**src/rtl/counter_arb_if.sv**
```systemverilog
// Requester-side handshake and result bus of the counter arbiter.
interface counter_arb_if;
    localparam int unsigned DATA_W = 8;
    localparam int unsigned OP_W   = 2;

    // requester 0 / 1 commands
    logic              req0;
    logic              req1;
    logic [OP_W-1:0]   op0;
    logic [OP_W-1:0]   op1;
    logic [DATA_W-1:0] data0;
    logic [DATA_W-1:0] data1;

    // grants and completion reporting
    logic              gnt0;
    logic              gnt1;
    logic              done;
    logic              done_id;
    logic [DATA_W-1:0] result;
    logic              wrap;
    logic              busy;

    // requester side
    modport master (
        output req0, req1, op0, op1, data0, data1,
        input  gnt0, gnt1, done, done_id, result, wrap, busy
    );

    // arbiter side
    modport slave (
        input  req0, req1, op0, op1, data0, data1,
        output gnt0, gnt1, done, done_id, result, wrap, busy
    );
endinterface

```
**src/rtl/counter_arb.sv**
```systemverilog
// Two-requester arbiter in front of a shared 8-bit counter.
// One operation takes ISSUE (command on the counter port) then CAPTURE
// (result reported); back-to-back operations reach one per two cycles.
module counter_arb #(
    parameter bit RR = 1'b1
) (
    input  logic                clk,
    input  logic                rst,
    counter_arb_if.slave        bus,
    output logic [1:0]          cnt_c,
    output logic [7:0]          cnt_din,
    input  logic [7:0]          cnt_dout
);

    localparam int unsigned DATA_W = 8;
    localparam int unsigned OP_W   = 2;

    localparam logic [OP_W-1:0] OP_LOAD = 2'b00;
    localparam logic [OP_W-1:0] OP_INC  = 2'b01;
    localparam logic [OP_W-1:0] OP_DEC  = 2'b10;
    localparam logic [OP_W-1:0] OP_CLR  = 2'b11;

    typedef enum logic [1:0] {
        IDLE    = 2'b00,
        ISSUE   = 2'b01,
        CAPTURE = 2'b10
    } state_t;

    // Latched command of the operation in flight.
    typedef struct packed {
        logic              winner;
        logic [OP_W-1:0]   op;
        logic [DATA_W-1:0] data;
    } cmd_t;

    state_t            state_q, state_d;
    cmd_t              cmd_q, cmd_d;
    logic              last_q, last_d;

    logic              gnt0_q, gnt0_d;
    logic              gnt1_q, gnt1_d;
    logic              done_q, done_d;
    logic              done_id_q, done_id_d;
    logic [DATA_W-1:0] result_q, result_d;
    logic              wrap_q, wrap_d;
    logic              busy_q, busy_d;

    logic              any_req;
    logic              pick;
    logic [DATA_W-1:0] post_value;
    logic              post_wrap;

    // Counter value the shared counter will show after one command.
    function automatic logic [DATA_W-1:0] apply_op(
        input logic [OP_W-1:0]   op,
        input logic [DATA_W-1:0] din,
        input logic [DATA_W-1:0] cur
    );
        logic [DATA_W-1:0] nv;
        nv = cur;
        case (op)
            OP_LOAD: nv = din;
            OP_INC:  nv = cur + DATA_W'(1);
            OP_DEC:  nv = cur - DATA_W'(1);
            OP_CLR:  nv = '0;
            default: nv = cur;
        endcase
        return nv;
    endfunction

    // Arbitration: single requester wins outright; a tie goes to the
    // requester not granted last (RR=1) or always to requester 0 (RR=0).
    always_comb begin
        any_req = bus.req0 | bus.req1;
        pick    = 1'b0;
        if (bus.req0 && bus.req1) begin
            pick = RR ? ~last_q : 1'b0;
        end else if (bus.req1) begin
            pick = 1'b1;
        end
    end

    // Result and wrap of the command being issued, from the pre-op value.
    always_comb begin
        post_value = apply_op(cmd_q.op, cmd_q.data, cnt_dout);
        post_wrap  = ((cmd_q.op == OP_INC) && (cnt_dout == DATA_W'(8'hFF))) ||
                     ((cmd_q.op == OP_DEC) && (cnt_dout == DATA_W'(8'h00)));
    end

    // Next state and next values of all registered outputs.
    always_comb begin
        state_d   = state_q;
        cmd_d     = cmd_q;
        last_d    = last_q;
        gnt0_d    = 1'b0;
        gnt1_d    = 1'b0;
        done_d    = 1'b0;
        done_id_d = done_id_q;
        result_d  = result_q;
        wrap_d    = wrap_q;

        case (state_q)
            IDLE, CAPTURE: begin
                if (any_req) begin
                    state_d      = ISSUE;
                    cmd_d.winner = pick;
                    cmd_d.op     = pick ? bus.op1   : bus.op0;
                    cmd_d.data   = pick ? bus.data1 : bus.data0;
                    last_d       = pick;
                    gnt0_d       = ~pick;
                    gnt1_d       = pick;
                end else begin
                    state_d = IDLE;
                end
            end
            ISSUE: begin
                state_d   = CAPTURE;
                done_d    = 1'b1;
                done_id_d = cmd_q.winner;
                result_d  = post_value;
                wrap_d    = post_wrap;
            end
            default: begin
                state_d = IDLE;
            end
        endcase

        busy_d = (state_d != IDLE);
    end

    // State, latched command and output registers.
    always_ff @(posedge clk or posedge rst) begin
        if (rst) begin
            state_q   <= IDLE;
            cmd_q     <= '0;
            last_q    <= 1'b1;
            gnt0_q    <= 1'b0;
            gnt1_q    <= 1'b0;
            done_q    <= 1'b0;
            done_id_q <= 1'b0;
            result_q  <= '0;
            wrap_q    <= 1'b0;
            busy_q    <= 1'b0;
        end else begin
            state_q   <= state_d;
            cmd_q     <= cmd_d;
            last_q    <= last_d;
            gnt0_q    <= gnt0_d;
            gnt1_q    <= gnt1_d;
            done_q    <= done_d;
            done_id_q <= done_id_d;
            result_q  <= result_d;
            wrap_q    <= wrap_d;
            busy_q    <= busy_d;
        end
    end

    // Counter port: the latched command in ISSUE, a hold (reload own value) otherwise.
    always_comb begin
        cnt_c   = OP_LOAD;
        cnt_din = cnt_dout;
        if (state_q == ISSUE) begin
            cnt_c   = cmd_q.op;
            cnt_din = (cmd_q.op == OP_LOAD) ? cmd_q.data : '0;
        end
    end

    assign bus.gnt0    = gnt0_q;
    assign bus.gnt1    = gnt1_q;
    assign bus.done    = done_q;
    assign bus.done_id = done_id_q;
    assign bus.result  = result_q;
    assign bus.wrap    = wrap_q;
    assign bus.busy    = busy_q;

endmodule

```
**src/flat_wrapper.sv**
```systemverilog
// flat-port wrapper written by rule: the top's interface ports become plain ports
module counter_arb_flat 
#(
    parameter bit RR = 1'b1
)
  (clk, rst, cnt_c, cnt_din, cnt_dout, bus_req0, bus_req1, bus_op0, bus_op1, bus_data0, bus_data1, bus_gnt0, bus_gnt1, bus_done, bus_done_id, bus_result, bus_wrap, bus_busy);
  counter_arb_if bus_i ();
  input  logic clk;
  input  logic rst;
  output logic [1:0] cnt_c;
  output logic [7:0] cnt_din;
  input  logic [7:0] cnt_dout;
  input wire logic [$bits(bus_i.req0)-1:0] bus_req0;
  input wire logic [$bits(bus_i.req1)-1:0] bus_req1;
  input wire logic [$bits(bus_i.op0)-1:0] bus_op0;
  input wire logic [$bits(bus_i.op1)-1:0] bus_op1;
  input wire logic [$bits(bus_i.data0)-1:0] bus_data0;
  input wire logic [$bits(bus_i.data1)-1:0] bus_data1;
  output wire logic [$bits(bus_i.gnt0)-1:0] bus_gnt0;
  output wire logic [$bits(bus_i.gnt1)-1:0] bus_gnt1;
  output wire logic [$bits(bus_i.done)-1:0] bus_done;
  output wire logic [$bits(bus_i.done_id)-1:0] bus_done_id;
  output wire logic [$bits(bus_i.result)-1:0] bus_result;
  output wire logic [$bits(bus_i.wrap)-1:0] bus_wrap;
  output wire logic [$bits(bus_i.busy)-1:0] bus_busy;
  assign bus_i.req0 = bus_req0;
  assign bus_i.req1 = bus_req1;
  assign bus_i.op0 = bus_op0;
  assign bus_i.op1 = bus_op1;
  assign bus_i.data0 = bus_data0;
  assign bus_i.data1 = bus_data1;
  assign bus_gnt0 = bus_i.gnt0;
  assign bus_gnt1 = bus_i.gnt1;
  assign bus_done = bus_i.done;
  assign bus_done_id = bus_i.done_id;
  assign bus_result = bus_i.result;
  assign bus_wrap = bus_i.wrap;
  assign bus_busy = bus_i.busy;
  counter_arb #(.RR(RR)) u_core (.clk(clk), .rst(rst), .bus(bus_i), .cnt_c(cnt_c), .cnt_din(cnt_din), .cnt_dout(cnt_dout));
endmodule
```
**config.mk**
```make
export PLATFORM = asap7
export DESIGN_NAME = counter_arb_flat
export DESIGN_NICKNAME = d
export VERILOG_FILES = /design/src/rtl/counter_arb_if.sv /design/src/rtl/counter_arb.sv /design/src/flat_wrapper.sv
export SDC_FILE = /design/constraint.sdc
export NUM_CORES = 1
export LEC_CHECK = 0
export BUFFER_PORTS_ARGS = -buffer_cell BUFx3_ASAP7_75t_R
export CORE_UTILIZATION = 58
export CORNER = TC
export DETAILED_ROUTE_END_ITERATION = 12
export PLACE_DENSITY = 0.9
export SLEW_MARGIN = 20
export SYNTH_ARGS = -nofsm -noshare
export SYNTH_HDL_FRONTEND = slang
export SYNTH_SLANG_ARGS = --single-unit
```
**constraint.sdc**
```tcl
# times in ps, capacitances in fF
create_clock -name clk -period 766 [get_ports clk]
set_clock_uncertainty 15 [all_clocks]
set_input_delay 0 -clock clk [delete_from_list [all_inputs] [get_ports clk]]
set_output_delay 0 -clock clk [all_outputs]
set_load 0.5 [all_outputs]
```
# Yosys cells after proc, flatten, opt, wreduce, memory -nomap -nowiden

Index checks and enable logic that the tools add are counted.
W data, S select, Z words.

Add/sub/neg operators: 2
Multipliers: 0
Divide/modulo/power cells: 0
Magnitude comparators: 0
Equality and inequality tests: 6
Shift operators: 0
Muxes and demuxes: 15
Bitwise gates (word level): 3
Reduce and logical (&&, ||, !) cells: 10

Operator list:

| kind                  | count |
|---|---|
| $pmux W8 S4           | 1 |
| $mux W8               | 3 |
| $add A8 B1 Y8 const B | 1 |
| $eq A8 B8 Y1 const B  | 1 |
| $logic_not A8 Y1      | 1 |
| $mux W1               | 8 |
| $sub A8 B1 Y8 const B | 1 |
| $eq A2 B2 Y1 const B  | 3 |
| $eq A2 B1 Y1 const B  | 2 |
| $logic_not A2 Y1      | 2 |
| $mux W2               | 2 |
| $pmux W2 S2           | 1 |
| $logic_and A1 B1 Y1   | 3 |
| $not A1 Y1            | 2 |
| $reduce_and A2 Y1     | 1 |
| $reduce_bool A2 Y1    | 1 |
| $reduce_or A2 Y1      | 1 |
| $logic_or A1 B1 Y1    | 1 |
| $or A1 B1 Y1          | 1 |

Flip-flop bits (word level): 28
Bits in latches: 0
Memory bits (writable): 0
ROM bits: 0
Bits of input ports: 32
Output and inout bits: 24
Word-level logic and storage cells: 48
Memories kept: 0

# Depth between registers and ports, before layout

Gate-level depths: netlist (run 1).

Depth after elaboration: 5
Gate-level depth with buffers: 10
Gate-level depth less buffers: 9

# Worst setup path before layout (run 1)

OpenSTA, ideal clock, no wires.

Path type: reg2reg
Start point: register u_core.cmd_q[9] (netlist bit)
End point: register u_core.result_q[6], in the netlist u_core.bus.result[6]
Setup time: 18.8 ps
Arrival: 276.9 ps
Required time: 732.2 ps
Setup slack: 455.2 ps
Cell stages (with the launch flop): 11
Buffers on the path: 1
Period minus slack after synthesis: 310.8 ps
Cell sequence: DFFASRHQNx1 BUFx6f INVx4 NAND2x2 INVx4 FAx1 INVx1 AO33x2 NOR2x1 AND3x1 OR3x1

Cells in the longest elaborated chain, start to end: 2
Elaborated cells between the ends (all ways): 5
Classes of those cells: 3 x eq/ne; 1 x mux; 1 x reduce/logical

Ends and longest elaborated chain:

| item                                 | RTL line           | text |
|---|---|---|
| start: declaration                   | counter_arb.sv:37  | `cmd_t cmd_q, cmd_d;` |
| start signal: assignment             | counter_arb.sv:146 | `cmd_q <= cmd_d;` |
| $eq A2 B2 Y1 (tied with other cells) | counter_arb.sv:61  | `case (op)` |
| $pmux W8 S4 (*)                      | counter_arb.sv:61  |  |
| end signal: assignment               | counter_arb.sv:152 | `result_q <= result_d;` |
| end: declaration                     | counter_arb.sv:44  | `logic [DATA_W-1:0] result_q, result_d;` |

Every way passes the cells marked *; elsewhere a longest branch is shown, timed or not.
A chain may end at the register's enable or synchronous reset.

# Final worst setup path (run 1)

Ends and elaborated chain as after synthesis.

==> results of run 1 <==
how the worst max path moves through the flow:
stage,to,from,slack (ps)
after floorplan,u_core.bus.result[6],u_core.cmd_q[9],455
after global placement,u_core.bus.result[6],u_core.cmd_q[9],413
after detailed placement,u_core.bus.result[6],u_core.cmd_q[9],404
after CTS,u_core.bus.result[6],u_core.cmd_q[9],396
after global routing,u_core.bus.result[6],u_core.cmd_q[9],380
final,u_core.bus.result[6],u_core.cmd_q[9],386
power breakdown:
| group | internal [uW] | total, uW | switching (uW) |
|---|---|---|---|
| Clock | 9.54 | 22.1 | 12.6 |
| Combinational | 51.6 | 93.1 | 41.5 |
| Sequential | 54.4 | 66.9 | 12.5 |
| Total | 116 | 182 | 66.7 |
routing by layer:
metal  up-vias  GRT usage, %  share of wire (%)
M7           -             0                  0
M6           0             0                  0
M5           0         3.872                3.8
M4          34         4.504                 16
M3         275         28.48                 51
M2        1379         25.90                 29
M1         949             -                  -
critical path, cell delays in order, from the launching register on:
cell and delay (ps):
DFFASRHQNx1 108, INVx4 29, NAND2x2 26, INVx4 20, FAx1 37, INVx1 23, AO33x2 44, NOR2x1 17
AND3x1 26, OR3x1 16
sequential cells by signal, indices dropped and copies added (netlist names):
| register | count |
|---|---|
| u_core.bus.wrap | 1 |
| u_core.last_q | 1 |
| u_core.bus.gnt1 | 1 |
| u_core.bus.done | 1 |
| u_core.cmd_q | 11 |
| u_core.bus.gnt0 | 1 |
| u_core.bus.result | 8 |
| u_core.state_q | 1 |
| u_core.bus.done_id | 1 |
| u_core.bus.busy | 1 |
layout make-up:
cell class                      instances  share of cell area, %
Multi-Input combinational cell        119                  34.15
Timing Repair Buffer                  139                  27.81
Sequential cell                        27                  26.00
Inverter                               36                  4.407
Tap cell                               48                  3.556
Tie cell                               27                  3.000
Clock buffer                            4                  1.074
metrics by stage:
step,instances,setup slack [ps],power (uW)
global route,400,380.1,187.2
detailed placement,313,403.9,144.9
floorplan,219,455.3,121.9
CTS,400,396.1,178.0
finish,400,386.4,182.2
global placement,313,413.4,143.4
logic make-up after synthesis:
group                    after synthesis
adder cells (fa/ha/maj)                1
other                                  1
buffers and inverters                 46
AO/OA/AOI/OAI                         58
flip-flops                            27
AND/OR/NAND/NOR                       53
XOR/XNOR                               7
layout by cell type (no fill, tap or decap), types with 6 or more instances in the layout:
| cell type | instances |
|---|---|
| BUFx2 | 86 |
| BUFx3 | 56 |
| INVx1 | 30 |
| DFFASRHQNx1 | 27 |
| TIEHIx1 | 27 |
| OA211x2 | 14 |
| AO21x1 | 13 |
| NAND2x1 | 11 |
| AOI21x1 | 11 |
| NOR2x1 | 9 |
| AND3x1 | 8 |
| NOR3x1 | 6 |
| OR3x1 | 6 |
==> impl_metrics.yaml, run 1 <==
run_status:
  status: "finished clean"
sta:
  maxSlewViolCount: 0
  rsz0062_at_grt: "false"
  final.setup.tns_ps: 0
  finalCritPeriodShare_pct: 49.56
  finalHoldViolCount: 0
  period_needed_ps: 379.6
  tightest_slew_ps: 138.2
  clock.fmax_ghz: 2.634
  hold-worst-slack_ps: 1.959
  setup_violations: 0
  slew_headroom_pct: 56.82
grt:
  grtUsageTotal_pct: 12.96
  grt-ovfl-total: 0
  first_global_vias: 2528
  grt_pass1_wl_um: 1254
  grt_max_degree: 28
logic_synthesis:
  synthFlopType: "DFFASRHQNx1"
  synth.most_common_cell: "INVx1"
  ys_seq_elements: 27
  async_reset_ff_share_pct: 100.0
  synth_xor_area_share_pct: 4.298
  netlist_top_cells_area: "DFFASRHQNx1, OA211x2, INVx1, AOI21x1, AO21x1"
  synthAdderAreaFrac_pct: 0.7713
  synth_cell_types: 35
  ys_warn_count: 1
  synth-compound-area-share_pct: 26.06
  synth_cells: 193
  synth_comb_area_leader: "compound AO/OA/AOI/OAI gates"
  synth_top_area_share_pct: 38.68
  synth_common_cells: "INVx1, DFFASRHQNx1, OA211x2, AO21x1"
  ys_seq_area_share_pct: 38.68
  syn-mean-instance-area_um2: 0.1371
  yosys.area.top_type: "DFFASRHQNx1"
  synth-simple-area-share_pct: 19.67
  synth.cell_area_um2: 26.46
drt:
  vias: 2637
  wl_m3_um: 401
  wl_per_cell_um: 1.963
  wl_m4_um: 125
  wirelength_um: 785
  drc: 0
  drt_iter0_markers: 48
  via_per_inst: 6.593
  wl_m2_um: 226
  drtPass1Iterations: 4
  ant_nets: 0
finish:
  fin_util_pct: 90.73
  syn_to_final_growth_pct: 48.76
  stdcell_area_um2: 39.37
  n_antenna_cell: 0
  drive_above_1_share_pct: 53.13
  multiInputGateArea_um2: 13.44
  filler_cell_count: 145
  nets: 386
  ff_latch_area_um2: 10.24
critical_path:
  criticalPathCategory: "flip-flop to flip-flop"
  worstRegToRegCells: 9
  crit_arrival_ps: 403
  reg2reg_to: "u_core.bus.result[6]"
  cp.required_ps: 789
  cp-start-kind: "flip-flop"
  rrSetupSlack_ps: 386
  reg2reg_from: "u_core.cmd_q[9]"
  end_kind: "flip-flop"
  crit_fanout: 8
placed_design:
  placed_cell_area_um2: 32.89
  hpwlAfterDp_um: 426.6
  io_buffers: 55
  place_congestion: 0.5467
clock_network:
  cts-root-buf: "BUFx2"
  holdBufCountCts: 83
  postCtsSetupRepairBufs: 0
  cts_tree: "done"
  clk_pin_slew_ps: 46
  clk_latency_ps: 53
  htreeDepth: 1
  cts_resized: 0
  numCtsBuffers: 3
  cts_max_path_buffers: 2
  clkSinkCount: 27
die:
  rows: 24
  die_h_um: 8.754
  start_util_pct: 60.99
  die_w_um: 8.754
  coreArea_um2: 43.39
  ios: 56
  dieArea_um2: 76.63
pwr:
  ir_drop_mv: 1.196
  leakage_uw: 0.02850
  power.density_nw_per_um2: 4628
worst_hold_path:
  hold_path_depth: 4
  holdPathEnd: "u_core.bus.result[2]"
  hold_path_class: "input port to flip-flop"
  min_from: "cnt_dout[2]"
job:
  drv_cap: 0
Note: power is estimated with default switching activity, not from simulation.
==> run 2: changes to the inputs <==
--- a/config.mk
+++ b/config.mk
@@ -6,10 +6,10 @@
 export NUM_CORES = 1
 export LEC_CHECK = 0
 export BUFFER_PORTS_ARGS = -buffer_cell BUFx3_ASAP7_75t_R
-export CORE_UTILIZATION = 58
+export CORE_UTILIZATION = 48
 export CORNER = TC
 export DETAILED_ROUTE_END_ITERATION = 12
-export PLACE_DENSITY = 0.9
+export PLACE_DENSITY = 0.8
 export SLEW_MARGIN = 20
 export SYNTH_ARGS = -nofsm -noshare
 export SYNTH_HDL_FRONTEND = slang
==> constraint.sdc (replaced) <==
# times in ps, capacitances in fF
create_clock -name clk -period 330 [get_ports clk]
set_clock_uncertainty 15 [all_clocks]
set_input_delay 0 -clock clk [delete_from_list [all_inputs] [get_ports clk]]
set_output_delay 0 -clock clk [all_outputs]
set_load 0.5 [all_outputs]
==> run 2 against run 1 <==
Against the previous run: sequential share of layout area decreased by 0.72 points; count of clock-buffer cells in the layout unchanged; clock power up 130%; sequential power grew 120%; total power is 130% higher; non-clock buffer count increased by 10; routed wire length is 17% lower.
==> impl_metrics.yaml, run 2 (synthesized netlist as in run 1, its figures left out) <==
critical_path:
  criticalPathCategory: "flip-flop to flip-flop"
  crit_fanout: 8
  crit_arrival_ps: 348
  reg2reg_from: "u_core.cmd_q[9]"
  cp.required_ps: 354
  cp-start-kind: "flip-flop"
  end_kind: "flip-flop"
  worstRegToRegCells: 9
  reg2reg_to: "u_core.bus.result[6]"
  rrSetupSlack_ps: 6
grt:
  grt_max_degree: 28
  grt-ovfl-total: 0
  grtUsageTotal_pct: 9.071
  first_global_vias: 2426
  grt_pass1_wl_um: 1039
drt:
  ant_nets: 0
  drt_iter0_markers: 41
  wl_per_cell_um: 1.567
  via_per_inst: 6.019
  drc: 0
  wirelength_um: 652
  vias: 2504
  drtPass1Iterations: 4
die:
  die_w_um: 9.425
  rows: 27
  start_util_pct: 49.07
  ios: 56
  die_h_um: 9.425
  coreArea_um2: 53.93
  dieArea_um2: 88.83
sta:
  finalCritPeriodShare_pct: 98.31
  slew_headroom_pct: 73.92
  setup_violations: 0
  finalHoldViolCount: 0
  final.setup.tns_ps: 0
  period_needed_ps: 324.4
  maxSlewViolCount: 0
  tightest_slew_ps: 83.45
  clock.fmax_ghz: 3.082
finish:
  syn_to_final_growth_pct: 53.00
  top_register: "u_core.cmd_q"
  instances_no_fill: 416
  final_common_cell: "BUFx2"
  nets: 396
  largest_reg_flops: 11
  filler_cell_count: 262
  drive_above_1_share_pct: 54.70
  fin_util_pct: 75.07
  most-common-layout-cells: "BUFx2, BUFx3, INVx1, DFFASRHQNx1, TIEHIx1"
  n_antenna_cell: 0
placed_design:
  io_buffers: 55
  placedCellCount: 324
  place_congestion: 0.5502
  hpwlAfterDp_um: 443.9
pwr:
  power.density_nw_per_um2: 10530
  ir_drop_mv: 2.884
  leakage_uw: 0.02980
clock_network:
  clk_pin_slew_ps: 45
  cts-root-buf: "BUFx2"
  numCtsBuffers: 3
  clk_latency_ps: 53
  htreeDepth: 1
  clkSinkCount: 27
  cts_max_path_buffers: 2
  cts_tree: "done"
worst_hold_path:
  hold_path_class: "input port to flip-flop"
  min_from: "cnt_dout[5]"
  hold_path_depth: 4
  holdPathEnd: "u_core.bus.result[5]"
job:
  drv_cap: 0
run_status:
  status: "finished clean"
-- run 2: area by class of cell --
cell class | instances | area, um^2 | share of cell area [%]
Multi-Input combinational cell | 119 | 13.46 | 33.24
Timing Repair Buffer | 149 | 11.88 | 29.35
Sequential cell | 27 | 10.24 | 25.28
Inverter | 36 | 1.735 | 4.285
Tap cell | 54 | 1.575 | 3.889
Tie cell | 27 | 1.181 | 2.917
Clock buffer | 4 | 0.4228 | 1.044
-- run 2: worst max-delay path by stage --
stage	start	end	slack, ps	cells past startpoint
floorplan	u_core.cmd_q[9]	u_core.bus.result[6]	19	10
global placement	u_core.cmd_q[9]	u_core.bus.result[6]	17	9
detailed placement	u_core.cmd_q[9]	u_core.bus.result[6]	10	9
CTS	u_core.cmd_q[9]	u_core.bus.result[6]	5	9
global route	u_core.cmd_q[9]	u_core.bus.result[6]	-0.4	9
finish	u_core.cmd_q[9]	u_core.bus.result[6]	6	9
-- run 2: repair_timing --
item / CTS / global route
hold buffers: 82 / 1
setup endpoints to repair: 2 / 3
setup buffers: 1 / 4
gates resized for setup: 1 / 1
endpoints found under the hold margin: 50 / 1
pin swaps: 0 / 3
-- run 2: power by group --
group / total, uW / internal [uW] / switching [uW]
sequential: 148 / 126 / 22.2
combinational: 226 / 129 / 97.8
clock: 51.8 / 22.2 / 29.6
-- run 2: per-stage QoR --
step / hold WS [ps] / total power (uW) / setup WS, ps / cell area (um^2)
floorplan: -1.519 / 282.9 / 19.25 / 27.60
finish: 1.630 / 426.5 / 5.567 / 40.49
global route: 0.07912 / 440.3 / -0.4047 / 40.49
global placement: 14.00 / 337.7 / 16.92 / 33.50
detailed placement: 14.23 / 340.8 / 10.06 / 33.50
CTS: 0.3282 / 419.3 / 4.989 / 40.01
-- run 2: routing by layer --
layer | vias to the layer above | track usage [%] | part of all wire, % | wire length [um]
M7 | - | 0 | 0 | 0
M2 | 1331 | 16.55 | 31 | 201
M6 | 0 | 0 | 0 | 0
M5 | 0 | 2.872 | 3.8 | 25
M4 | 28 | 3.726 | 13 | 82
M3 | 177 | 20.54 | 53 | 343
M1 | 968 | - | - | -
-- run 2: worst max-delay path, stage by stage, from the launching register on --
cell         delay [ps]
DFFASRHQNx1          80
INVx4                16
NAND2x2              21
INVx4                16
FAx1                 35
INVx1                22
AO33x2               45
NOR2x1               16
AND3x1               27
OR3x1                16
==> run 3: changes to the inputs <==
--- a/config.mk
+++ b/config.mk
@@ -9,7 +9,7 @@
 export CORE_UTILIZATION = 48
 export CORNER = TC
 export DETAILED_ROUTE_END_ITERATION = 12
-export PLACE_DENSITY = 0.8
+export PLACE_DENSITY = 0.82
 export SLEW_MARGIN = 20
 export SYNTH_ARGS = -nofsm -noshare
 export SYNTH_HDL_FRONTEND = slang
==> run 3 against run 2 <==
Against the previous run: fmax is essentially flat; final cell count grew 2.4%; worst setup slack gained 0.28 ps; combinational power grew 5%; clock power shrank 16%; flip-flop and latch count is the same; die area is the same.
==> impl_metrics.yaml, run 3 (synthesized netlist as in run 1, its figures left out) <==
grt:
  grtUsagem2_pct: 20.61
  grt_max_degree: 17
  grtUsageTotal_pct: 10.08
  first_global_vias: 2435
  use_m4_pct: 3.167
  grt.busiest_layer: "M3"
  grt-ovfl-total: 0
  grt_pass1_wl_um: 1142
  grtUsagem3_pct: 22.11
pwr:
  power.density_nw_per_um2: 10420
  ir_drop_mv: 2.897
  finalPower_uw: 429.1
  leakage_uw: 0.03048
drt:
  drc: 0
  via_per_inst: 6.066
  wl_per_cell_um: 1.660
  drt_iter0_markers: 31
  wirelength_um: 707
  ant_nets: 0
  drtPass1Iterations: 3
  vias: 2584
placed_design:
  hpwlAfterDp_um: 444.9
  io_buffers: 55
  place_congestion: 0.5453
  placedCellCount: 324
run_status:
  status: "finished clean"
critical_path:
  path_buf_inv: 3
  critical-path-top-delay-family: "flip-flops"
  slowest_delay_ps: 83
  criticalPathCategory: "flip-flop to flip-flop"
  crit_fanout: 7
  path_cells: "INVx4 -> NAND2x2 -> INVx4 -> FAx1 -> INVx1 -> AO33x2 -> NOR2x1 -> AND3x1 -> OR3x1"
  crit_arrival_ps: 349
  worstRegToRegCells: 9
  path_depth: 9
  cp_slowest_cell: "DFFASRHQNx1"
  cp-start-kind: "flip-flop"
  end_kind: "flip-flop"
  critPathMostFrequentCell: "INVx4"
  cp.required_ps: 354
die:
  start_util_pct: 49.07
  coreArea_um2: 53.93
  die_h_um: 9.425
  dieArea_um2: 88.83
  die_w_um: 9.425
  ios: 56
  rows: 27
clock_network:
  clk_latency_ps: 55
  cts_max_path_buffers: 2
  cts_tree: "done"
  numCtsBuffers: 3
  htreeDepth: 1
  clkSinkCount: 27
  cts-root-buf: "BUFx2"
  clk_pin_slew_ps: 52
finish:
  syn_to_final_growth_pct: 55.59
  drive_above_1_share_pct: 55.65
  final_common_cell: "BUFx2"
  most-common-layout-cells: "BUFx2, BUFx3, INVx1, DFFASRHQNx1, TIEHIx1"
  instances_no_fill: 426
  ff_latch_area_um2: 10.24
  top_register: "u_core.cmd_q"
  largest_reg_flops: 11
  filler_cell_count: 260
  multiInputGateArea_um2: 13.44
  nets: 406
  n_antenna_cell: 0
sta:
  tightest_slew_ps: 82.01
  finalHoldViolCount: 0
  period_needed_ps: 324.2
  setup_violations: 0
  maxSlewViolCount: 0
  finalCritPeriodShare_pct: 98.23
  clock.fmax_ghz: 3.085
  slew_headroom_pct: 74.37
  final.setup.tns_ps: 0
job:
  drv_cap: 0
worst_hold_path:
  hold_path_depth: 5
  hold_path_class: "input port to flip-flop"
==> run 3: cell count changes in the layout (fill, tap and decap cells not counted) <==
cell	before	now
BUFx10	1	0
BUFx2	86	92
BUFx3	65	68
BUFx4f	0	1
INVx4	2	3
OR3x1	5	6
OR3x2	1	0
==> run 3: through the flow <==
stage	area, um^2	utilization [%]	setup WS [ps]	hold WS, ps
2_1_floorplan	27.60	-	19.25	-1.519
3_3_place_gp	33.50	62.12	17.41	13.90
3_5_place_dp	33.50	62.12	8.499	14.41
4_1_cts	40.39	74.89	1.472	1.705
5_1_grt	41.17	76.35	-2.032	1.238
6_report	41.17	76.35	5.847	1.371
==> run 3: layer usage <==
layer	wire length (um)	part of all wire, %
M3	374	53
M4	93	13
M7	0	0
M6	0	0
M5	23	3.3
M2	216	31
==> run 3: where the power goes <==
part           internal, uW  switching [uW]  total [uW]
Combinational           135             102         237
Clock                  11.1            32.3        43.4
Sequential              126            22.3         149
==> run 3: cell type report <==
cell class	instances	share of cell area, %
tie cells	27	2.868
inverters	36	4.214
well taps	54	3.824
multi-input cells	119	32.65
clock inverters	1	0.2125
clock buffers	3	0.5312
repair buffers	159	30.84
flip-flops and latches	27	24.86
==> run 3: repair_timing <==
| item | CTS | global route |
|---|---|---|
| endpoints found under the hold margin | 40 | 0 |
| pin swaps | 1 | 3 |
| gates resized for setup | 0 | 2 |
| gates cloned | 0 | 0 |
| setup buffers | 1 | 8 |
| setup endpoints to repair | 1 | 7 |
| hold buffers | 89 | 0 |
==> run 3: worst register-to-register path, stage delays in order, from the launching register on <==
cell and delay, ps:
DFFASRHQNx1 83, INVx4 14, NAND2x2 21, INVx4 16, FAx1 36, INVx1 22, AO33x2 44, NOR2x1 17
AND3x1 27, OR3x1 16
==> run 3: final timing paths <==
check,start,slack [ps],endpoint
setup / recovery,u_core.cmd_q[9],6,u_core.bus.result[6]
min in group asynchronous,rst,13,u_core.last_q
hold reg to reg,u_core.bus.result[0],40,u_core.bus.result[0]
setup reg to reg,u_core.cmd_q[9],6,u_core.bus.result[6]
hold / removal,cnt_dout[4],1,u_core.bus.result[5]
max in group asynchronous,rst,218,u_core.bus.done_id
